This run uses the ASAP7 PDK with modified .lib files. The gates' delay, capacitance and power values were changed, so the results differ from those of the original ASAP7. The other PDK files (.lef, .gds, wire RC) are unchanged.

$ cat src/rtl/demux_display.sv
// demux_display: rebuilds and hex-decodes four digits from a scanned active-low 7-segment bus
module demux_display #(
  parameter int SETTLE  = 4,
  parameter int TIMEOUT = 65535
) (
  input  logic       clock,
  input  logic       reset,
  input  logic [3:0] ED_in,
  input  logic [6:0] D_in,
  output logic [6:0] Q0,
  output logic [6:0] Q1,
  output logic [6:0] Q2,
  output logic [6:0] Q3,
  output logic [3:0] H0,
  output logic [3:0] H1,
  output logic [3:0] H2,
  output logic [3:0] H3,
  output logic [3:0] hex_ok,
  output logic       frame_done,
  output logic       err_sel,
  output logic       stale
);
  localparam logic [7:0]  S = 8'(SETTLE);
  localparam logic [19:0] T = 20'(TIMEOUT);
  logic [6:0]  q_q [4], q_d [4];
  logic [3:0]  h_q [4], h_d [4];
  logic [3:0]  ok_q, ok_d, seen_q, seen_d, last_ed_q, last_ed_d, seen_set;
  logic [7:0]  cnt_q, cnt_d;
  logic [19:0] idle_q, idle_d;
  logic        frame_q, frame_d, err_q, err_d, stale_q, stale_d;
  logic        valid, same, cap;
  logic [1:0]  idx;
  logic [4:0]  dec;
  function automatic logic [4:0] decode(input logic [6:0] s);
    case (s)
      7'h01: decode = 5'h10; 7'h4F: decode = 5'h11; 7'h12: decode = 5'h12; 7'h06: decode = 5'h13;
      7'h4C: decode = 5'h14; 7'h24: decode = 5'h15; 7'h20: decode = 5'h16; 7'h0F: decode = 5'h17;
      7'h00: decode = 5'h18; 7'h04: decode = 5'h19; 7'h08: decode = 5'h1A; 7'h60: decode = 5'h1B;
      7'h31: decode = 5'h1C; 7'h42: decode = 5'h1D; 7'h30: decode = 5'h1E; 7'h38: decode = 5'h1F;
      default: decode = 5'h00;
    endcase
  endfunction
  always_comb begin
    valid     = (ED_in == 4'b1110) || (ED_in == 4'b1101) || (ED_in == 4'b1011) || (ED_in == 4'b0111);
    same      = ED_in == last_ed_q;
    cnt_d     = !valid ? 8'd0 : !same ? 8'd1 : (cnt_q == S) ? cnt_q : cnt_q + 8'd1;
    // a dwell already parked at SETTLE must not capture again
    cap       = valid && (cnt_d == S) && !(same && cnt_q == S);
    idx       = !ED_in[0] ? 2'd0 : !ED_in[1] ? 2'd1 : !ED_in[2] ? 2'd2 : 2'd3;
    dec       = decode(D_in);
    q_d       = q_q;
    h_d       = h_q;
    ok_d      = ok_q;
    if (cap) begin
      q_d[idx]  = D_in;
      h_d[idx]  = dec[3:0];
      ok_d[idx] = dec[4];
    end
    seen_set  = seen_q | (cap ? ~ED_in : 4'h0);
    frame_d   = cap && (seen_set == 4'hF);
    seen_d    = frame_d ? 4'h0 : seen_set;
    err_d     = !valid && (ED_in != 4'hF);
    idle_d    = cap ? 20'd0 : (idle_q == T) ? idle_q : idle_q + 20'd1;
    stale_d   = idle_d == T;
    last_ed_d = ED_in;
  end
  always_ff @(posedge clock) begin
    if (reset) begin
      q_q       <= '{4{7'h7F}};
      h_q       <= '{4{4'h0}};
      ok_q      <= 4'h0;
      seen_q    <= 4'h0;
      last_ed_q <= 4'hF;
      cnt_q     <= 8'd0;
      idle_q    <= 20'd0;
      frame_q   <= 1'b0;
      err_q     <= 1'b0;
      stale_q   <= 1'b0;
    end else begin
      q_q       <= q_d;
      h_q       <= h_d;
      ok_q      <= ok_d;
      seen_q    <= seen_d;
      last_ed_q <= last_ed_d;
      cnt_q     <= cnt_d;
      idle_q    <= idle_d;
      frame_q   <= frame_d;
      err_q     <= err_d;
      stale_q   <= stale_d;
    end
  end
  assign Q0         = q_q[0];
  assign Q1         = q_q[1];
  assign Q2         = q_q[2];
  assign Q3         = q_q[3];
  assign H0         = h_q[0];
  assign H1         = h_q[1];
  assign H2         = h_q[2];
  assign H3         = h_q[3];
  assign hex_ok     = ok_q;
  assign frame_done = frame_q;
  assign err_sel    = err_q;
  assign stale      = stale_q;
endmodule
$ cat config.mk
export PLATFORM = asap7
export DESIGN_NAME = demux_display
export DESIGN_NICKNAME = d
export VERILOG_FILES = /design/src/rtl/demux_display.sv
export SDC_FILE = /design/constraint.sdc
export NUM_CORES = 1
export LEC_CHECK = 0
export ABC_AREA = 0
export BC_NLDM_LIB_FILES = /design/modified/asap7sc7p5t_AO_RVT_FF_nldm_211120.lib /design/modified/asap7sc7p5t_INVBUF_RVT_FF_nldm_220122.lib /design/modified/asap7sc7p5t_OA_RVT_FF_nldm_211120.lib /design/modified/asap7sc7p5t_SIMPLE_RVT_FF_nldm_211120.lib /design/modified/asap7sc7p5t_SEQ_RVT_FF_nldm_220123.lib
export BUFFER_PORTS_ARGS = -buffer_cell BUFx2_ASAP7_75t_R
export CORE_MARGIN = 3
export CORE_UTILIZATION = 54
export CORNER = BC
export CTS_BUF_LIST = BUFx8_ASAP7_75t_R
export CTS_CLUSTER_SIZE = 40
export DETAILED_ROUTE_END_ITERATION = 6
export PLACE_DENSITY = 0.8
export SYNTH_ARGS = -nofsm -noshare
export SYNTH_HDL_FRONTEND = slang
export SYNTH_SLANG_ARGS = --single-unit
$ cat constraint.sdc
# times in ps, capacitances in fF
create_clock -name clock -period 230 [get_ports clock]
set_input_delay 34.5 -clock clock [delete_from_list [all_inputs] [get_ports clock]]
set_output_delay 34.5 -clock clock [all_outputs]
set_load 1 [all_outputs]
$ cat asap7_excerpts/config.mk
# Excerpt of asap7/config.mk
# A value set with ?= is a default, which the design's own settings replace.
export DONT_USE_CELLS          = *x1p*_ASAP7* *xp*_ASAP7*
export DONT_USE_CELLS          += SDF* ICG*
export IO_PLACER_H             ?= M4
export IO_PLACER_V             ?= M5
export PLACE_DENSITY ?= 0.60
export MIN_ROUTING_LAYER       ?= M2
export MIN_CLK_ROUTING_LAYER   ?= M4
export MAX_ROUTING_LAYER       ?= M7
$ cat asap7_excerpts/tech.lef
# Excerpt of asap7/lef/asap7_tech_1x_201209.lef
LAYER M2
  TYPE ROUTING ;
  DIRECTION HORIZONTAL ;
  WIDTH 0.018 ;
  PITCH 0.045 0.036 ;
END M2
LAYER M3
  TYPE ROUTING ;
  DIRECTION VERTICAL ;
  PITCH 0.036 ;
  WIDTH 0.018 ;
END M3
LAYER M4
  TYPE ROUTING ;
  DIRECTION HORIZONTAL ;
  PITCH 0.048 ;
  WIDTH 0.024 ;
END M4
LAYER M5
  TYPE ROUTING ;
  DIRECTION VERTICAL ;
  PITCH 0.048 ;
  WIDTH 0.024 ;
END M5
LAYER M6
  TYPE ROUTING ;
  DIRECTION HORIZONTAL ;
  PITCH 0.064 ;
  WIDTH 0.032 ;
END M6
LAYER M7
  TYPE ROUTING ;
  DIRECTION VERTICAL ;
  PITCH 0.064 ;
  WIDTH 0.032 ;
  TYPE ROUTING ;
  DIRECTION VERTICAL ;
END M7
# Excerpt of asap7/lef/asap7sc7p5t_28_R_1x_220121a.lef
SITE asap7sc7p5t
  CLASS CORE ;
  SIZE 0.054 BY 0.270 ;
END asap7sc7p5t
$ cat asap7_excerpts/setRC.tcl
# Excerpt of asap7/setRC.tcl
# Resistance in kohm and capacitance in fF, per um of wire. Final timing uses extracted values instead.
set_layer_rc -layer M2 -resistance 4.62311E-02 -capacitance 1.84542E-01
set_layer_rc -layer M3 -resistance 3.63251E-02 -capacitance 1.53955E-01
set_layer_rc -layer M4 -resistance 2.03083E-02 -capacitance 1.89434E-01
set_layer_rc -layer M5 -resistance 1.93005E-02 -capacitance 1.71593E-01
set_layer_rc -layer M6 -resistance 1.18619E-02 -capacitance 1.76146E-01
set_layer_rc -layer M7 -resistance 1.25311E-02 -capacitance 1.47030E-01
set_wire_rc -signal -resistance 3.23151E-02 -capacitance 1.73323E-01
set_wire_rc -clock -resistance 5.13971E-02 -capacitance 1.44549E-01
$ cat asap7_excerpts/modified/cells.lib
/* modified .lib: these are not the original PDK's values */
/* An excerpt, not the whole library; the values are the modified ones that the flow read. It holds,
   for a selection of cell families, the type with the most total area after synthesis of run 1. It
   also covers part of the worst setup path after layout of run 1. Delay tables are given for some
   arcs of that path, cut to the rows and columns near its slews and loads. Where several tables fit
   an arc's edges, the slowest sets its delay; tables that set no delay on this path are left out.
   Further tables are examples, with their first few index points only. All files have the units and
   conditions of the first. Everything else is left out. */
/* /design/modified/asap7sc7p5t_AO_RVT_FF_nldm_211120.lib (modified) */
library (asap7sc7p5t_AO_RVT_FF_nldm_211120) {
  delay_model : table_lookup;
  capacitive_load_unit (1,ff);
  leakage_power_unit : "1pW";
  time_unit : "1ps";
  voltage_unit : "1V";
  input_threshold_pct_fall : 50;
  input_threshold_pct_rise : 50;
  nom_voltage : 0.77;
  output_threshold_pct_fall : 50;
  output_threshold_pct_rise : 50;
  slew_lower_threshold_pct_fall : 10;
  slew_lower_threshold_pct_rise : 10;
  slew_upper_threshold_pct_fall : 90;
  slew_upper_threshold_pct_rise : 90;
  lu_table_template (delay_template_7x7_x1) {
    variable_1 : input_net_transition;
    variable_2 : total_output_net_capacitance;
  }
  cell (AO21x1_ASAP7_75t_R) {
    area : 0.08748;
    leakage_power () {
      value : 56.5904;
    }
    pin (Y) {
      direction : output;
      function : "(A1 * A2) + (B)";
      max_capacitance : 46.08;
      timing () {
        related_pin : "A1";
        timing_sense : positive_unate;
        timing_type : combinational;
        cell_rise (delay_template_7x7_x1) {
          index_1 ("5, 10");
          index_2 ("0.72, 1.44");
          values ( \
            "7.99858, 9.47414", \
            "8.5681, 10.0461" \
          );
        }
      }
    }
    pin (A1) {
      direction : input;
      capacitance : 0.520807;
    }
    pin (A2) {
      direction : input;
      capacitance : 0.532705;
    }
    pin (B) {
      direction : input;
      capacitance : 0.532949;
    }
  }
}
/* /design/modified/asap7sc7p5t_INVBUF_RVT_FF_nldm_220122.lib (modified) */
library (asap7sc7p5t_INVBUF_RVT_FF_nldm_211120) {
  lu_table_template (delay_template_7x7_x1) {
    variable_1 : input_net_transition;
    variable_2 : total_output_net_capacitance;
  }
  cell (BUFx6f_ASAP7_75t_R) {
    area : 0.1458;
    leakage_power () {
      value : 200.916;
    }
    pin (Y) {
      direction : output;
      function : "A";
      max_capacitance : 184.32;
      timing () {
        related_pin : "A";
        timing_sense : positive_unate;
        timing_type : combinational;
        cell_fall (delay_template_7x7_x1) {
          index_1 ("20, 40, 80");
          index_2 ("2.88, 5.76, 11.52, 23.04");
          values ( \
            "20.3863, 22.425, 25.7858, 31.7991", \
            "25.8598, 28.0116, 31.5282, 37.6712", \
            "33.5374, 35.8773, 39.6593, 46.0171" \
          );
        }
      }
    }
    pin (A) {
      direction : input;
      capacitance : 1.03986;
    }
  }
  cell (INVx1_ASAP7_75t_R) {
    area : 0.04374;
    leakage_power () {
      value : 23.8098;
    }
    pin (Y) {
      direction : output;
      function : "!A";
      max_capacitance : 46.08;
      timing () {
        related_pin : "A";
        timing_sense : negative_unate;
        timing_type : combinational;
        cell_rise (delay_template_7x7_x1) {
          index_1 ("5, 10");
          index_2 ("0.72, 1.44");
          values ( \
            "5.0451, 6.96343", \
            "6.48081, 8.59696" \
          );
        }
      }
    }
    pin (A) {
      direction : input;
      capacitance : 0.519624;
    }
  }
}
/* /design/modified/asap7sc7p5t_OA_RVT_FF_nldm_211120.lib (modified) */
library (asap7sc7p5t_OA_RVT_FF_nldm_211120) {
  lu_table_template (delay_template_7x7_x1) {
    variable_1 : input_net_transition;
    variable_2 : total_output_net_capacitance;
  }
  cell (OA211x2_ASAP7_75t_R) {
    area : 0.11664;
    leakage_power () {
      value : 73.6129;
    }
    pin (Y) {
      direction : output;
      function : "(A1 * B * C) + (A2 * B * C)";
      max_capacitance : 92.16;
      timing () {
        related_pin : "B";
        timing_sense : positive_unate;
        timing_type : combinational;
        when : "(A1 * !A2 * C)";
        cell_rise (delay_template_7x7_x1) {
          index_1 ("10, 20");
          index_2 ("1.44, 2.88, 5.76");
          values ( \
            "18.2741, 20.7734, 24.931", \
            "20.1316, 22.6314, 26.7855" \
          );
        }
      }
    }
    pin (A1) {
      direction : input;
      capacitance : 0.422109;
    }
    pin (A2) {
      direction : input;
      capacitance : 0.444927;
    }
    pin (B) {
      direction : input;
      capacitance : 0.340873;
    }
    pin (C) {
      direction : input;
      capacitance : 0.348864;
    }
  }
}
/* /design/modified/asap7sc7p5t_SIMPLE_RVT_FF_nldm_211120.lib (modified) */
library (asap7sc7p5t_SIMPLE_RVT_FF_nldm_250407) {
  lu_table_template (delay_template_7x7) {
    variable_1 : input_net_transition;
    variable_2 : total_output_net_capacitance;
  }
  power_lut_template (power_template_7x7) {
    variable_1 : input_transition_time;
    variable_2 : total_output_net_capacitance;
  }
  cell (AND3x1_ASAP7_75t_R) {
    area : 0.08748;
    cell_leakage_power : 36.7549;
    leakage_power () {
      value : 36.7549;
    }
    pin (Y) {
      direction : output;
      function : "(A * B * C)";
      max_capacitance : 46.08;
      timing () {
        related_pin : "A";
        timing_sense : positive_unate;
        timing_type : combinational;
        cell_rise (delay_template_7x7) {
          index_1 ("5, 10, 20");
          index_2 ("0.72, 1.44");
          values ( \
            "10.743, 12.4891", \
            "11.5995, 13.3358", \
            "13.2972, 15.0426" \
          );
        }
      }
    }
    pin (A) {
      direction : input;
      capacitance : 0.58799;
    }
    pin (B) {
      direction : input;
      capacitance : 0.551202;
    }
    pin (C) {
      direction : input;
      capacitance : 0.580875;
    }
  }
  cell (MAJx2_ASAP7_75t_R) {
    area : 0.13122;
    cell_leakage_power : 76.7821;
    leakage_power () {
      value : 76.7821;
    }
    pin (Y) {
      direction : output;
      function : "(A * B) + (A * C) + (B * C)";
      max_capacitance : 92.16;
      timing () {
        related_pin : "A";
        timing_sense : positive_unate;
        timing_type : combinational;
        cell_rise (delay_template_7x7) {
          index_1 ("5, 10, 20");
          index_2 ("1.44, 2.88, 5.76");
          values ( \
            "19.76, 22.8172, 28.0471", \
            "21.4774, 24.5298, 29.747", \
            "24.8746, 27.918, 33.123" \
          );
        }
      }
    }
    pin (A) {
      direction : input;
      capacitance : 0.528071;
    }
    pin (B) {
      direction : input;
      capacitance : 1.00056;
    }
    pin (C) {
      direction : input;
      capacitance : 0.861648;
    }
  }
  cell (NAND2x1_ASAP7_75t_R) {
    area : 0.08748;
    cell_leakage_power : 35.0509;
    leakage_power () {
      value : 35.0509;
    }
    pin (Y) {
      direction : output;
      function : "(!A) + (!B)";
      max_capacitance : 46.08;
      timing () {
        related_pin : "A";
        timing_sense : negative_unate;
        timing_type : combinational;
        cell_rise (delay_template_7x7) {
          index_1 ("10, 20");
          index_2 ("0.72, 1.44");
          values ( \
            "9.30004, 11.2941", \
            "12.1714, 14.544" \
          );
        }
      }
      internal_power () {
        related_pin : "B";
        rise_power (power_template_7x7) {
          index_1 ("5, 10, 20");
          index_2 ("0.72, 1.44, 2.88");
          values ( \
            "0.32374, 0.353953, 0.381596", \
            "0.29527, 0.321483, 0.351971", \
            "0.285205, 0.300886, 0.321924" \
          );
        }
      }
    }
    pin (A) {
      direction : input;
      capacitance : 0.841604;
    }
    pin (B) {
      direction : input;
      capacitance : 0.842829;
    }
  }
  cell (NOR2x1_ASAP7_75t_R) {
    area : 0.08748;
    cell_leakage_power : 28.4412;
    leakage_power () {
      value : 28.4412;
    }
    pin (Y) {
      direction : output;
      function : "(!A * !B)";
      max_capacitance : 46.08;
      timing () {
        related_pin : "A";
        timing_sense : negative_unate;
        timing_type : combinational;
        cell_rise (delay_template_7x7) {
          index_1 ("5, 10, 20");
          index_2 ("0.72, 1.44");
          values ( \
            "7.13901, 9.12662", \
            "8.42133, 10.4724", \
            "10.0734, 12.5188" \
          );
        }
      }
    }
    pin (A) {
      direction : input;
      capacitance : 0.860658;
    }
    pin (B) {
      direction : input;
      capacitance : 0.87231;
    }
  }
  cell (OR2x2_ASAP7_75t_R) {
    area : 0.08748;
    cell_leakage_power : 59.8074;
    leakage_power () {
      value : 59.8074;
    }
    pin (Y) {
      direction : output;
      function : "(A) + (B)";
      max_capacitance : 92.16;
      internal_power () {
        related_pin : "B";
        rise_power (power_template_7x7) {
          index_1 ("5, 10, 20");
          index_2 ("1.44, 2.88, 5.76");
          values ( \
            "0.729193, 0.764993, 0.797723", \
            "0.708229, 0.742206, 0.777101", \
            "0.68112, 0.70395, 0.735036" \
          );
        }
      }
    }
    pin (A) {
      direction : input;
      capacitance : 0.568378;
    }
    pin (B) {
      direction : input;
      capacitance : 0.566322;
    }
  }
  cell (OR5x1_ASAP7_75t_R) {
    area : 0.11664;
    pin (Y) {
      direction : output;
      function : "(A) + (B) + (C) + (D) + (E)";
      max_capacitance : 46.08;
      timing () {
        related_pin : "E";
        timing_sense : positive_unate;
        timing_type : combinational;
        cell_fall (delay_template_7x7) {
          index_1 ("5, 10, 20");
          index_2 ("0.72, 1.44, 2.88");
          values ( \
            "34.344, 37.8049, 43.4202", \
            "35.2549, 38.7071, 44.3342", \
            "36.8401, 40.2951, 45.9144" \
          );
        }
      }
    }
    pin (A) {
      direction : input;
      capacitance : 0.561667;
    }
    pin (B) {
      direction : input;
      capacitance : 0.517253;
    }
    pin (C) {
      direction : input;
      capacitance : 0.515269;
    }
    pin (D) {
      direction : input;
      capacitance : 0.515671;
    }
    pin (E) {
      direction : input;
      capacitance : 0.556033;
    }
  }
  cell (XOR2x2_ASAP7_75t_R) {
    area : 0.16038;
    cell_leakage_power : 110.404;
    leakage_power () {
      value : 110.404;
    }
    pin (Y) {
      direction : output;
      function : "(A * !B) + (!A * B)";
      max_capacitance : 92.16;
      timing () {
        related_pin : "A";
        timing_sense : positive_unate;
        timing_type : combinational;
        when : "!B";
        cell_fall (delay_template_7x7) {
          index_1 ("5, 10, 20");
          index_2 ("2.88, 5.76");
          values ( \
            "20.6868, 24.7967", \
            "22.1742, 26.2823", \
            "25.2515, 29.3569" \
          );
        }
      }
    }
    pin (A) {
      direction : input;
      capacitance : 1.13524;
    }
    pin (B) {
      direction : input;
      capacitance : 1.23318;
    }
  }
}
/* /design/modified/asap7sc7p5t_SEQ_RVT_FF_nldm_220123.lib (modified) */
library (asap7sc7p5t_SEQ_RVT_FF_nldm_220123) {
  lu_table_template (delay_template_7x7) {
    variable_1 : input_net_transition;
    variable_2 : total_output_net_capacitance;
  }
  power_lut_template (passive_power_template_7x1) {
    variable_1 : input_transition_time;
  }
  cell (DFFHQNx1_ASAP7_75t_R) {
    area : 0.2916;
    leakage_power () {
      value : 90.4188;
    }
    pin (QN) {
      direction : output;
      function : "IQN";
      max_capacitance : 46.08;
      timing () {
        related_pin : "CLK";
        timing_sense : non_unate;
        timing_type : rising_edge;
        cell_fall (delay_template_7x7) {
          index_1 ("10, 20");
          index_2 ("0.72, 1.44");
          values ( \
            "28.0092, 30.9732", \
            "30.2626, 33.2275" \
          );
        }
      }
    }
    pin (CLK) {
      direction : input;
      capacitance : 0.558551;
      internal_power () {
        when : "(!D * !QN)";
        fall_power (passive_power_template_7x1) {
          index_1 ("5, 10");
          values ( \
            "0.788333, 0.78197" \
          );
        }
      }
    }
    pin (D) {
      direction : input;
      capacitance : 0.664844;
    }
    ff (IQN,IQNN) {
      clocked_on : "CLK";
      next_state : "!D";
    }
  }
}
Results with the modified .lib:
* Use of the excerpt's cells after synthesis of run 1
** Instances and area
- DFFHQNx1 :: number 87, area 25.369 µm²
- NAND2x1 :: number 59, area 5.161 µm²
- OR2x2 :: number 40, area 3.499 µm²
- INVx1 :: number 71, area 3.106 µm²
- AO21x1 :: number 34, area 2.974 µm²
- OA211x2 :: number 25, area 2.916 µm²
- AND3x1 :: number 31, area 2.712 µm²
- BUFx6f :: number 13, area 1.895 µm²
- XOR2x2 :: number 11, area 1.764 µm²
- OR5x1 :: number 8, area 0.933 µm²
- NOR2x1 :: number 9, area 0.787 µm²
- MAJx2 :: number 1, area 0.131 µm²
- other types (22) :: number 127, area 13.355 µm²
- total :: number 516, area 64.604 µm²

* Cell delays on the worst setup path of the routed design of run 1
With extracted wires. A load is pins plus wire; the timer also models wire resistance, so a delay can differ from the table's value at that load.
** Start of the path
- Kind :: reg-to-reg
- Clock arrival at the launching flip-flop :: 50.5 ps
** Arcs
- DFFHQNx1 :: timing arc CLK->QN, edges rise->fall, wire delay to the input 0.0 ps, input transition 17.2 ps, load 1.33 fF, arc delay 32.1 ps
- OR5x1 :: timing arc E->Y, edges fall->fall, wire delay to the input 0.1 ps, input transition 13.8 ps, load 2.16 fF, arc delay 42.0 ps
- OR3x1 :: timing arc C->Y, edges fall->fall, wire delay to the input 0.3 ps, input transition 21.3 ps, load 1.30 fF, arc delay 26.7 ps
- XOR2x2 :: timing arc A->Y, edges fall->fall, wire delay to the input 0.2 ps, input transition 12.8 ps, load 4.21 fF, arc delay 24.5 ps
- OR5x1 :: timing arc C->Y, edges fall->fall, wire delay to the input 0.8 ps, input transition 16.1 ps, load 3.61 fF, arc delay 45.7 ps
- BUFx6f :: timing arc A->Y, edges fall->fall, wire delay to the input 0.7 ps, input transition 30.0 ps, load 8.39 fF, arc delay 25.9 ps
- NAND2x1 :: timing arc A->Y, edges fall->rise, wire delay to the input 1.9 ps, input transition 16.3 ps, load 0.42 fF, arc delay 10.2 ps
- OA211x2 :: timing arc B->Y, edges rise->rise, wire delay to the input 0.0 ps, input transition 10.1 ps, load 0.78 fF, arc delay 17.1 ps
** End of the path
- Data arrival time :: 278.7 ps
- Required time :: 275.0 ps
- Setup slack :: -3.7 ps

Results with the modified .lib:
==> flow_results.xml, run 1 <==
<?xml version="1.0" encoding="UTF-8"?>
<metrics>
  <group name="synthesis">
    <metric name="synth-adder-area-share" unit="">0.00203</metric>
    <metric name="post_synth_main_area_contributors" unit="">DFFHQNx1 39%, NAND2x1 8.0%, OR2x2 5.4%</metric>
    <metric name="proportion_of_netlist_area_held_by_the_largest_area_contributor" unit="">0.393</metric>
    <metric name="synthDominantAreaCellType" unit="">DFFHQNx1</metric>
    <metric name="syn-mean-instance-area" unit="µm²">0.125</metric>
    <metric name="synth_fp_nets" unit="">529</metric>
    <metric name="netlist-cell-type-count" unit="">34</metric>
    <metric name="synth_comb_area_leader" unit="">simple AND/OR/NAND/NOR gates</metric>
    <metric name="postSynthRegisterBits" unit="">87</metric>
    <metric name="synth_compound_gate_area_share" unit="">0.138</metric>
    <metric name="yosys_warnings" unit="">1</metric>
    <metric name="synthSimpleGateAreaFrac" unit="">0.282</metric>
    <metric name="synth_xor_area_frac" unit="">0.0481</metric>
    <metric name="mapped_area" unit="µm²">64.6</metric>
    <metric name="synth_async_sr_flop_share" unit="">0</metric>
    <metric name="postSynthCellCount" unit="">516</metric>
    <metric name="yosys_most_used_dff" unit="">DFFHQNx1</metric>
    <metric name="synth_sequential_area_ratio" unit="">0.393</metric>
  </group>
  <group name="sta">
    <metric name="fin_worst_skew" unit="ps">3.48</metric>
    <metric name="grt_setup_unrepaired" unit="">true</metric>
    <metric name="setup-tns-final" unit="ps">-64.6</metric>
    <metric name="fmax" unit="GHz">4.28</metric>
    <metric name="min_period" unit="ps">234</metric>
    <metric name="timing.max_slew.rel_slack" unit="">0.800</metric>
    <metric name="drv_slew" unit="">0</metric>
    <metric name="layout_worst_path_cycle_share" unit="">1.02</metric>
    <metric name="setup_slack" unit="ps">-3.68</metric>
    <metric name="timing.final.hold_violations" unit="">0</metric>
    <metric name="tightestPinTransition" unit="ps">64.0</metric>
    <metric name="setup_viol" unit="">33</metric>
  </group>
  <group name="run_status">
    <metric name="violations" unit="">negative setup slack</metric>
    <metric name="run_status" unit="">finished with violations</metric>
  </group>
  <group name="place">
    <metric name="placed_cells_incl_taps" unit="">635</metric>
    <metric name="placement.io_buffers" unit="">63</metric>
    <metric name="dp_slack" unit="ps">-16.7</metric>
    <metric name="dpl.hpwl" unit="µm">965</metric>
    <metric name="finalWeightedCongestion" unit="">0.533</metric>
  </group>
  <group name="clocking">
    <metric name="clock_tree.root_cell" unit="">BUFx8</metric>
    <metric name="cts.clk_slew.worst_paths" unit="ps">17</metric>
    <metric name="tritoncts" unit="">done</metric>
    <metric name="htree_levels" unit="">3</metric>
    <metric name="clkSinkCount" unit="">87</metric>
    <metric name="cts_buffer_depth" unit="">2</metric>
    <metric name="cts_buffers" unit="">9</metric>
    <metric name="clk-insertion-delay-late" unit="ps">51</metric>
  </group>
  <group name="drt">
    <metric name="drc_errors" unit="">0</metric>
    <metric name="routed-via-count" unit="">4437</metric>
    <metric name="detailroute.wirelength.m4" unit="µm">164</metric>
    <metric name="number_of_detailed_routing_iterations_run_before_antenna_repair" unit="">4</metric>
    <metric name="detailroute.wirelength.m3" unit="µm">655</metric>
    <metric name="routed_wl" unit="mm">1.30</metric>
    <metric name="drt-initial-drc-count" unit="">66</metric>
    <metric name="routedLengthm2" unit="µm">418</metric>
    <metric name="route.detailed.wl_per_inst" unit="µm">1.97</metric>
    <metric name="detail-route-antenna-nets" unit="">0</metric>
    <metric name="routed_via_density" unit="">6.74</metric>
  </group>
  <group name="finish">
    <metric name="fin_nets" unit="">588</metric>
    <metric name="post_synthesis_to_final_layout_area_growth" unit="%">11.8</metric>
    <metric name="layout.cells.most_common_list" unit="">87 x DFFHQNx1, 71 x INVx1, 64 x BUFx2</metric>
    <metric name="drive_gt1_frac" unit="">0.388</metric>
    <metric name="layout.cells.most_common" unit="">DFFHQNx1</metric>
    <metric name="antenna_cells_inserted" unit="">0</metric>
    <metric name="post-route-util" unit="">0.629</metric>
    <metric name="stdcell_count" unit="">658</metric>
  </group>
  <group name="critical_path">
    <metric name="worstSetupEndpointType" unit="">register</metric>
    <metric name="critPathKind" unit="">register to register</metric>
    <metric name="path_cells" unit="">OR5x1 -&gt; OR3x1 -&gt; XOR2x2 -&gt; OR5x1 -&gt; BUFx6f -&gt; NAND2x1 -&gt; OA211x2</metric>
    <metric name="worstPathRequired" unit="ps">275</metric>
    <metric name="crit_slowest_cell" unit="">OR5x1</metric>
    <metric name="worst_ep_arrival_time" unit="ps">279</metric>
    <metric name="critical-path-max-stage-delay" unit="ps">46</metric>
    <metric name="start_kind" unit="">register</metric>
    <metric name="worst-path-buf-inv" unit="">1</metric>
    <metric name="cp_max_fo" unit="">11</metric>
    <metric name="critical_path.most_common_cell" unit="">OR5x1</metric>
    <metric name="crit_family" unit="">simple AND/OR/NAND/NOR gates</metric>
  </group>
  <group name="pwr">
    <metric name="power.density" unit="nW/µm²">17000</metric>
    <metric name="power.static_leakage" unit="µW">0.0346</metric>
    <metric name="power.total" unit="µW">1230</metric>
    <metric name="vdd_drop_max" unit="mV">8.10</metric>
  </group>
  <group name="grt">
    <metric name="grt.total_usage" unit="">0.0531</metric>
    <metric name="grt-ovfl-total" unit="">0</metric>
    <metric name="first_pass_grt_wire_length" unit="mm">2.00</metric>
    <metric name="pin_count_of_the_biggest_net_entering_global_routing" unit="">26</metric>
    <metric name="first_global_vias" unit="">4227</metric>
  </group>
  <group name="job">
    <metric name="cap_violations" unit="">0</metric>
  </group>
  <group name="floorplan">
    <metric name="num_io_pins" unit="">64</metric>
    <metric name="rows" unit="">39</metric>
    <metric name="dieArea" unit="µm²">287</metric>
    <metric name="initial_core_util" unit="">0.562</metric>
    <metric name="die_span_y" unit="µm">16.9</metric>
    <metric name="placeableCoreArea" unit="µm²">115</metric>
    <metric name="die-width" unit="µm">16.9</metric>
  </group>
  <group name="worst_hold_path">
    <metric name="hold_class" unit="">input port to register</metric>
  </group>
</metrics>
[metrics by stage]
| step | area (µm²) | hold WS (ps) |
|---|---|---|
| detailed placement | 69.3 | 35.2 |
| CTS | 71.6 | 5.85 |
| global placement | 69.3 | 34.5 |
| floorplan | 65.2 | 33.8 |
| finish | 72.3 | 7.27 |
| global route | 72.3 | 5.70 |
[worst reg2reg max path: cells and delay by family, from the launching register on]
| family | cells | stage delay [ps] |
|---|---|---|
| AOI/OAI and AO/OA | 1 | 17 |
| xor gates and xnor gates | 1 | 25 |
| buffers and inverters | 1 | 27 |
| DFF | 1 | 32 |
| and+or+nand+nor | 4 | 128 |
[cells by family after synthesis]
family | after synthesis
AOI/OAI and AO/OA | 82
buffers and inverters | 129
adders and majority gates | 1
DFF | 87
and+or+nand+nor | 198
xor gates and xnor gates | 19
[layout make-up]
type                       count  area [µm²]
sequential                    87        25.4
multi-input combinational    300        30.5
tap                           78        2.27
clock buffer                   9        1.57
timing repair buffer         106        8.86
inverter                      71        3.11
fill                         601        42.6
clock inverter                 7       0.612
[synth_stat cells (4+ instances only)]
cell type / number
OAI21x1: 7
BUFx2: 21
OR4x1: 9
DFFHQNx1: 87
AND3x1: 31
AO21x1: 34
BUFx3: 21
XNOR2x1: 4
INVx1: 71
AND5x1: 5
XOR2x2: 11
BUFx6f: 13
OA211x2: 25
AND2x2: 11
AND4x1: 9
XNOR2x2: 4
NAND2x1: 59
OR3x1: 13
OA21x2: 5
OR5x1: 8
OR2x2: 40
NOR2x1: 9
[timing repair]
| item | 4_1_cts | 5_1_grt |
|---|---|---|
| hold buffers | 0 | 0 |
| endpoints found under the setup margin | 31 | 53 |
| cloned | 0 | 3 |
| setup buffers | 1 | 3 |
| resized for setup | 2 | 6 |
| pin swaps | 2 | 11 |
[metal layers]
metal / GRT usage / vias to the layer above
M1: - / 1777
M2: 0.0962 / 2291
M3: 0.113 / 294
M4: 0.0302 / 69
M5: 0.0184 / 4
M6: 0 / 2
M7: 0 / -
[registers in the layout, summed over array words and instances, names as in the netlist]
register    count
H1              4
Q2              7
stale           1
seen_q          4
hex_ok          4
Q0              7
Q1              7
cnt_q           8
frame_done      1
H0              4
idle_q         20
H3              4
err_sel         1
last_ed_q       4
H2              4
Q3              7
[power by group]
part	switching (µW)	internal, µW
registers	3.42	617
clock network	217	305
logic	35.0	52.6
[final timing paths]
path | slack [ps] | startpoint | cells after the start | endpoint
hold reg to reg | 37 | Q0[2] | 2 | Q0[2]
hold / removal | 7 | reset | 2 | err_sel
setup / recovery | -4 | cnt_q[0] | 7 | H2[3]
setup reg to reg | -4 | cnt_q[0] | 7 | H2[3]
Power figures use the tool's default switching activity.
==> run 2, diff against run 1 <==
Settings changed: PLACE_DENSITY 0.8 to 0.79.
Results with the modified .lib:
==> run 2 against run 1 <==
  * The run still ends with negative setup slack unresolved
  * Combinational power hardly changed
  * First-iteration DRC count is 56% higher
  * Clock power hardly changed
  * Wire length is 0.62% lower
  * Register-to-register slack better by 3 ps
  * Die area stayed put
  * Via count is 2.9% lower
  * Cell count is 1.2% lower
  * Count of clock-buffer cells in the layout stayed put
  * Power is 0.30% lower
  * Core utilization is 0.051 points higher
  * Critical endpoint is now Q0[1]
==> flow_results.xml, run 2 (synthesized netlist as in run 1, its figures left out) <==
<?xml version="1.0" encoding="UTF-8"?>
<metrics>
  <group name="run_status">
    <metric name="run_status" unit="">finished with violations</metric>
    <metric name="violations" unit="">negative setup slack</metric>
  </group>
  <group name="critical_path">
    <metric name="worst-r2r-setup-slack" unit="ps">-0.8</metric>
    <metric name="start_kind" unit="">register</metric>
    <metric name="critical_path.reg2reg.startpoint" unit="">cnt_q[0]</metric>
    <metric name="cp_max_fo" unit="">11</metric>
    <metric name="crit-reg2reg-capture" unit="">Q0[1]</metric>
    <metric name="worstPathRequired" unit="ps">279</metric>
    <metric name="worstSetupEndpointType" unit="">register</metric>
    <metric name="worst_ep_arrival_time" unit="ps">280</metric>
    <metric name="number_of_cell_instances_on_the_worst_register_to_register_path" unit="">7</metric>
    <metric name="critPathKind" unit="">register to register</metric>
  </group>
  <group name="place">
    <metric name="finalWeightedCongestion" unit="">0.540</metric>
    <metric name="dpl.hpwl" unit="µm">939</metric>
    <metric name="placement.io_buffers" unit="">63</metric>
    <metric name="dp_slack" unit="ps">-16.8</metric>
  </group>
  <group name="finish">
    <metric name="layout.cells.most_common" unit="">DFFHQNx1</metric>
    <metric name="layout.cells.most_common_list" unit="">87 x DFFHQNx1, 71 x INVx1, 65 x BUFx2</metric>
    <metric name="fin_nets" unit="">582</metric>
    <metric name="max_ffs_per_register" unit="">20</metric>
    <metric name="post_synthesis_to_final_layout_area_growth" unit="%">11.9</metric>
    <metric name="antenna_cells_inserted" unit="">0</metric>
    <metric name="drive_gt1_frac" unit="">0.381</metric>
    <metric name="registers.top_by_ff_count" unit="">idle_q</metric>
    <metric name="post-route-util" unit="">0.630</metric>
    <metric name="biggestRegsByFlops" unit="">idle_q x20, cnt_q x8</metric>
  </group>
  <group name="sta">
    <metric name="setup-tns-final" unit="ps">-3.61</metric>
    <metric name="layout_worst_path_cycle_share" unit="">1.00</metric>
    <metric name="timing.final.hold_violations" unit="">0</metric>
    <metric name="setup_slack" unit="ps">-0.769</metric>
    <metric name="hold_slack" unit="ps">16.4</metric>
    <metric name="min_period" unit="ps">231</metric>
    <metric name="drv_slew" unit="">0</metric>
    <metric name="tightestPinTransition" unit="ps">84.5</metric>
    <metric name="grt_setup_unrepaired" unit="">true</metric>
    <metric name="setup_viol" unit="">10</metric>
    <metric name="timing.max_slew.rel_slack" unit="">0.736</metric>
    <metric name="fmax" unit="GHz">4.33</metric>
    <metric name="fin_worst_skew" unit="ps">3.24</metric>
  </group>
  <group name="clocking">
    <metric name="cts_buffer_depth" unit="">2</metric>
    <metric name="clk-insertion-delay-late" unit="ps">51</metric>
    <metric name="clkSinkCount" unit="">87</metric>
    <metric name="postCtsSetupRepairBufs" unit="">0</metric>
    <metric name="htree_levels" unit="">3</metric>
    <metric name="tritoncts" unit="">done</metric>
    <metric name="cts_hold_buf" unit="">0</metric>
    <metric name="cts.clk_slew.worst_paths" unit="ps">17</metric>
    <metric name="clock_tree.root_cell" unit="">BUFx8</metric>
    <metric name="cts_buffers" unit="">9</metric>
  </group>
  <group name="grt">
    <metric name="first_global_vias" unit="">4129</metric>
    <metric name="grt.total_usage" unit="">0.0538</metric>
    <metric name="pin_count_of_the_biggest_net_entering_global_routing" unit="">37</metric>
    <metric name="grt-ovfl-total" unit="">0</metric>
    <metric name="first_pass_grt_wire_length" unit="mm">1.98</metric>
  </group>
  <group name="drt">
    <metric name="detail-route-antenna-nets" unit="">0</metric>
    <metric name="routed_wl" unit="mm">1.29</metric>
    <metric name="route.detailed.wl_per_inst" unit="µm">1.99</metric>
    <metric name="drt-initial-drc-count" unit="">103</metric>
    <metric name="drc_errors" unit="">0</metric>
    <metric name="detailroute.wirelength.m4" unit="µm">172</metric>
    <metric name="routed-via-count" unit="">4308</metric>
    <metric name="detailroute.wirelength.m3" unit="µm">634</metric>
    <metric name="number_of_detailed_routing_iterations_run_before_antenna_repair" unit="">4</metric>
    <metric name="routedLengthm2" unit="µm">420</metric>
    <metric name="routed_via_density" unit="">6.63</metric>
  </group>
  <group name="worst_hold_path">
    <metric name="timing.hold.worst.start" unit="">ED_in[2]</metric>
    <metric name="worst_hold_path.endpoint" unit="">err_sel</metric>
    <metric name="hold_class" unit="">input port to register</metric>
    <metric name="min_delay_path_depth" unit="">3</metric>
  </group>
  <group name="floorplan">
    <metric name="num_io_pins" unit="">64</metric>
    <metric name="rows" unit="">39</metric>
    <metric name="placeableCoreArea" unit="µm²">115</metric>
    <metric name="die-width" unit="µm">16.9</metric>
    <metric name="die_span_y" unit="µm">16.9</metric>
    <metric name="dieArea" unit="µm²">287</metric>
    <metric name="initial_core_util" unit="">0.562</metric>
  </group>
  <group name="pwr">
    <metric name="vdd_drop_max" unit="mV">12.2</metric>
    <metric name="power.total" unit="µW">1230</metric>
    <metric name="power.static_leakage" unit="µW">0.0341</metric>
    <metric name="power.density" unit="nW/µm²">17000</metric>
  </group>
  <group name="job">
    <metric name="cap_violations" unit="">0</metric>
  </group>
</metrics>
==> run 2: worst max path at each step <==
| stage | start | to | slack (ps) | cells past startpoint |
|---|---|---|---|---|
| 2_1_floorplan | cnt_q[1] | H2[0] | -21 | 9 |
| 3_3_place_gp | ED_in[3] | H2[3] | -15 | 8 |
| 3_5_place_dp | ED_in[0] | stale | -17 | 9 |
| 4_1_cts | cnt_q[0] | H3[0] | -2 | 7 |
| 5_1_grt | cnt_q[0] | H1[0] | -7 | 7 |
| 6_report | cnt_q[0] | Q0[1] | -0.8 | 7 |
==> run 2: through the flow <==
stage	instance area [µm²]	instances
6_report	72.3	650
5_1_grt	72.3	650
4_1_cts	71.9	648
3_5_place_dp	68.9	631
3_3_place_gp	68.9	631
2_1_floorplan	65.2	516
==> run 2: layout make-up <==
cell class                 instances  area [µm²]
tap                               78        2.27
clock buffer                       9        1.57
timing repair buffer             100        8.33
sequential                        87        25.4
inverter                          71        3.11
multi-input combinational        300        30.5
clock inverter                     5        1.14
fill                             581        42.5
==> run 2: where the power goes <==
group | total [µW] | switching [µW] | internal, µW | leakage [µW]
Sequential | 619 | 2.61 | 617 | 0.00784
Clock | 519 | 216 | 303 | 0.00136
Combinational | 87.9 | 35.7 | 52.1 | 0.0249
==> run 2: routing by layer <==
| layer | vias up | GRT usage | part of all wire |
|---|---|---|---|
| M3 | 248 | 0.108 | 0.49 |
| M1 | 1761 | - | - |
| M2 | 2233 | 0.100 | 0.33 |
| M7 | - | 0 | 0 |
| M5 | 2 | 0.0179 | 0.049 |
| M6 | 0 | 0 | 0 |
| M4 | 64 | 0.0372 | 0.13 |
==> run 2: timing repair <==
| action | in CTS | in global routing |
|---|---|---|
| cloned | 3 | 2 |
| pin swaps | 5 | 10 |
| setup endpoints to repair | 22 | 57 |
| gates resized for setup | 6 | 7 |
==> run 2: critical path, stage by stage (launching register included) <==
cell	delay [ps]
DFFHQNx1	32
OR5x1	42
OR2x2	24
XOR2x2	25
OR5x1	47
BUFx6f	26
OR2x2	21
AO21x1	9
==> run 3, diff against run 2 <==
Settings changed: CORE_MARGIN 3 to not set.
Results with the modified .lib:
==> run 3 against run 2 <==
  * Clock power rose by 7.7%
  * The flow still finishes with violations (negative setup slack)
  * Maximum frequency fell by 0.14%
  * Wire length fell by 10%
  * Largest power group unchanged
  * Non-clock buffer count rose by 2
  * First-iteration DRC count rose by 2.9%
  * Critical path type unchanged
  * Die area fell by 42%
  * Design area rose by 1.1%
  * Sequential power barely moved
==> flow_results.xml, run 3 (synthesized netlist as in run 1, its figures left out) <==
<?xml version="1.0" encoding="UTF-8"?>
<metrics>
  <group name="sta">
    <metric name="tightestPinTransition" unit="ps">80.2</metric>
    <metric name="fin_worst_skew" unit="ps">4.59</metric>
    <metric name="grt_setup_unrepaired" unit="">true</metric>
    <metric name="min_period" unit="ps">231</metric>
    <metric name="setup_viol" unit="">7</metric>
    <metric name="drv_slew" unit="">0</metric>
    <metric name="fmax" unit="GHz">4.33</metric>
    <metric name="timing.max_slew.rel_slack" unit="">0.749</metric>
    <metric name="setup_slack" unit="ps">-1.09</metric>
    <metric name="timing.final.hold_violations" unit="">0</metric>
    <metric name="layout_worst_path_cycle_share" unit="">1.00</metric>
  </group>
  <group name="floorplan">
    <metric name="dieArea" unit="µm²">167</metric>
    <metric name="num_io_pins" unit="">64</metric>
    <metric name="die_span_y" unit="µm">12.9</metric>
    <metric name="die-width" unit="µm">12.9</metric>
    <metric name="initial_core_util" unit="">0.548</metric>
    <metric name="placeableCoreArea" unit="µm²">118</metric>
    <metric name="rows" unit="">40</metric>
  </group>
  <group name="critical_path">
    <metric name="start_kind" unit="">register</metric>
    <metric name="path_cells" unit="">XNOR2x1 -&gt; OR4x1 -&gt; OR4x1 -&gt; OR5x1 -&gt; BUFx6f -&gt; NAND2x1 -&gt; OA211x2</metric>
    <metric name="crit_family" unit="">simple AND/OR/NAND/NOR gates</metric>
    <metric name="cp_max_fo" unit="">11</metric>
    <metric name="critical-path-max-stage-delay" unit="ps">49</metric>
    <metric name="critical_path.most_common_cell" unit="">OR4x1</metric>
    <metric name="critPathKind" unit="">register to register</metric>
    <metric name="worstSetupEndpointType" unit="">register</metric>
    <metric name="worstPathRequired" unit="ps">275</metric>
    <metric name="worst_ep_arrival_time" unit="ps">276</metric>
    <metric name="worst-path-buf-inv" unit="">1</metric>
    <metric name="crit_slowest_cell" unit="">OR5x1</metric>
  </group>
  <group name="finish">
    <metric name="fin_nets" unit="">584</metric>
    <metric name="registers.top_by_ff_count" unit="">idle_q</metric>
    <metric name="multiInputGateArea" unit="µm²">30.5</metric>
    <metric name="stdcell_count" unit="">656</metric>
    <metric name="fillcell_total" unit="">602</metric>
    <metric name="seq_area" unit="µm²">25.4</metric>
    <metric name="biggestRegsByFlops" unit="">idle_q x20, cnt_q x8</metric>
    <metric name="drive_gt1_frac" unit="">0.387</metric>
    <metric name="antenna_cells_inserted" unit="">0</metric>
    <metric name="final_design_area_no_fill" unit="µm²">73.1</metric>
    <metric name="max_ffs_per_register" unit="">20</metric>
    <metric name="layout.cells.most_common_list" unit="">87 x DFFHQNx1, 71 x INVx1, 63 x BUFx2</metric>
    <metric name="post_synthesis_to_final_layout_area_growth" unit="%">13.2</metric>
    <metric name="layout.cells.most_common" unit="">DFFHQNx1</metric>
  </group>
  <group name="job">
    <metric name="cap_violations" unit="">0</metric>
  </group>
  <group name="clocking">
    <metric name="clock_tree.root_cell" unit="">BUFx8</metric>
    <metric name="clk-insertion-delay-late" unit="ps">52</metric>
    <metric name="tritoncts" unit="">done</metric>
    <metric name="clkSinkCount" unit="">87</metric>
    <metric name="cts_buffers" unit="">9</metric>
    <metric name="htree_levels" unit="">3</metric>
    <metric name="cts.clk_slew.worst_paths" unit="ps">18</metric>
    <metric name="cts_buffer_depth" unit="">2</metric>
  </group>
  <group name="place">
    <metric name="placed_cells_incl_taps" unit="">633</metric>
    <metric name="finalWeightedCongestion" unit="">0.538</metric>
    <metric name="dpl.hpwl" unit="µm">802</metric>
    <metric name="placement.io_buffers" unit="">63</metric>
    <metric name="place_area" unit="µm²">68.9</metric>
  </group>
  <group name="worst_hold_path">
    <metric name="hold_class" unit="">input port to register</metric>
  </group>
  <group name="drt">
    <metric name="detailroute.wirelength.m3" unit="µm">609</metric>
    <metric name="drt-initial-drc-count" unit="">106</metric>
    <metric name="routed_via_density" unit="">6.59</metric>
    <metric name="drc_errors" unit="">0</metric>
    <metric name="number_of_detailed_routing_iterations_run_before_antenna_repair" unit="">4</metric>
    <metric name="detailroute.wirelength.m4" unit="µm">91</metric>
    <metric name="detail-route-antenna-nets" unit="">0</metric>
    <metric name="routedLengthm2" unit="µm">431</metric>
    <metric name="routed_wl" unit="mm">1.16</metric>
    <metric name="route.detailed.wl_per_inst" unit="µm">1.77</metric>
    <metric name="routed-via-count" unit="">4326</metric>
  </group>
  <group name="grt">
    <metric name="first_pass_grt_wire_length" unit="mm">1.83</metric>
    <metric name="grt-ovfl-total" unit="">0</metric>
    <metric name="pin_count_of_the_biggest_net_entering_global_routing" unit="">37</metric>
    <metric name="grt.total_usage" unit="">0.0832</metric>
    <metric name="first_global_vias" unit="">4120</metric>
  </group>
  <group name="pwr">
    <metric name="power.density" unit="nW/µm²">17300</metric>
    <metric name="vdd_drop_max" unit="mV">12.2</metric>
    <metric name="power.static_leakage" unit="µW">0.0348</metric>
  </group>
  <group name="run_status">
    <metric name="run_status" unit="">finished with violations</metric>
    <metric name="violations" unit="">negative setup slack</metric>
  </group>
</metrics>
-- run 3: through the flow --
step | hold slack (ps) | utilization | TNS, ps | power (µW) | setup slack, ps
final | 17.0 | 0.621 | -3.18 | 1260 | -1.09
after floorplan | 33.8 | - | -838 | 721 | -20.5
after global routing | 16.3 | 0.621 | -147 | 1290 | -6.68
after CTS | 16.5 | 0.612 | -0.248 | 1270 | -0.248
after detailed placement | 35.1 | 0.585 | -614 | 729 | -15.0
after global placement | 34.7 | 0.585 | -555 | 728 | -14.2
-- run 3: layout make-up --
cell class,count,share of cell area
inverters,71,0.0425
clock buffers,9,0.0215
flip-flops and latches,87,0.347
multi-input cells,300,0.418
repair buffers,102,0.118
clock inverters,7,0.0213
well taps,80,0.0319
-- run 3: repair_timing --
| item | in CTS | in global routing |
|---|---|---|
| hold buffers | 0 | 0 |
| setup buffers | 0 | 2 |
| gates resized for setup | 2 | 17 |
| pin swaps | 1 | 10 |
| setup endpoints to repair | 8 | 52 |
| gates cloned | 0 | 5 |
-- run 3: worst paths after layout --
path,cells past startpoint,end,startpoint,slack (ps)
max,7,H1[3],last_ed_q[0],-1
min,3,err_sel,ED_in[2],17
max reg2reg,7,H1[3],last_ed_q[0],-1
min reg2reg,2,seen_q[2],seen_q[2],36
-- run 3: tightest hold or removal path: cells and delay by family --
kind / cells / cell delay, ps
AOI/OAI and AO/OA: 1 / 8
buffers and inverters: 2 / 35
-- run 3: power breakdown --
group          switching [µW]  internal, µW  total (µW)
registers                2.66           616         619
logic                    35.2          51.3        86.5
clock network             238           321         559
-- run 3: layer usage --
| layer | vias to the layer above | GRT usage | part of all wire |
|---|---|---|---|
| M1 | 1768 | - | - |
| M2 | 2298 | 0.179 | 0.37 |
| M3 | 211 | 0.176 | 0.52 |
| M4 | 49 | 0.0330 | 0.078 |
| M5 | 0 | 0.0171 | 0.026 |
| M6 | 0 | 0 | 0 |
| M7 | - | 0 | 0 |
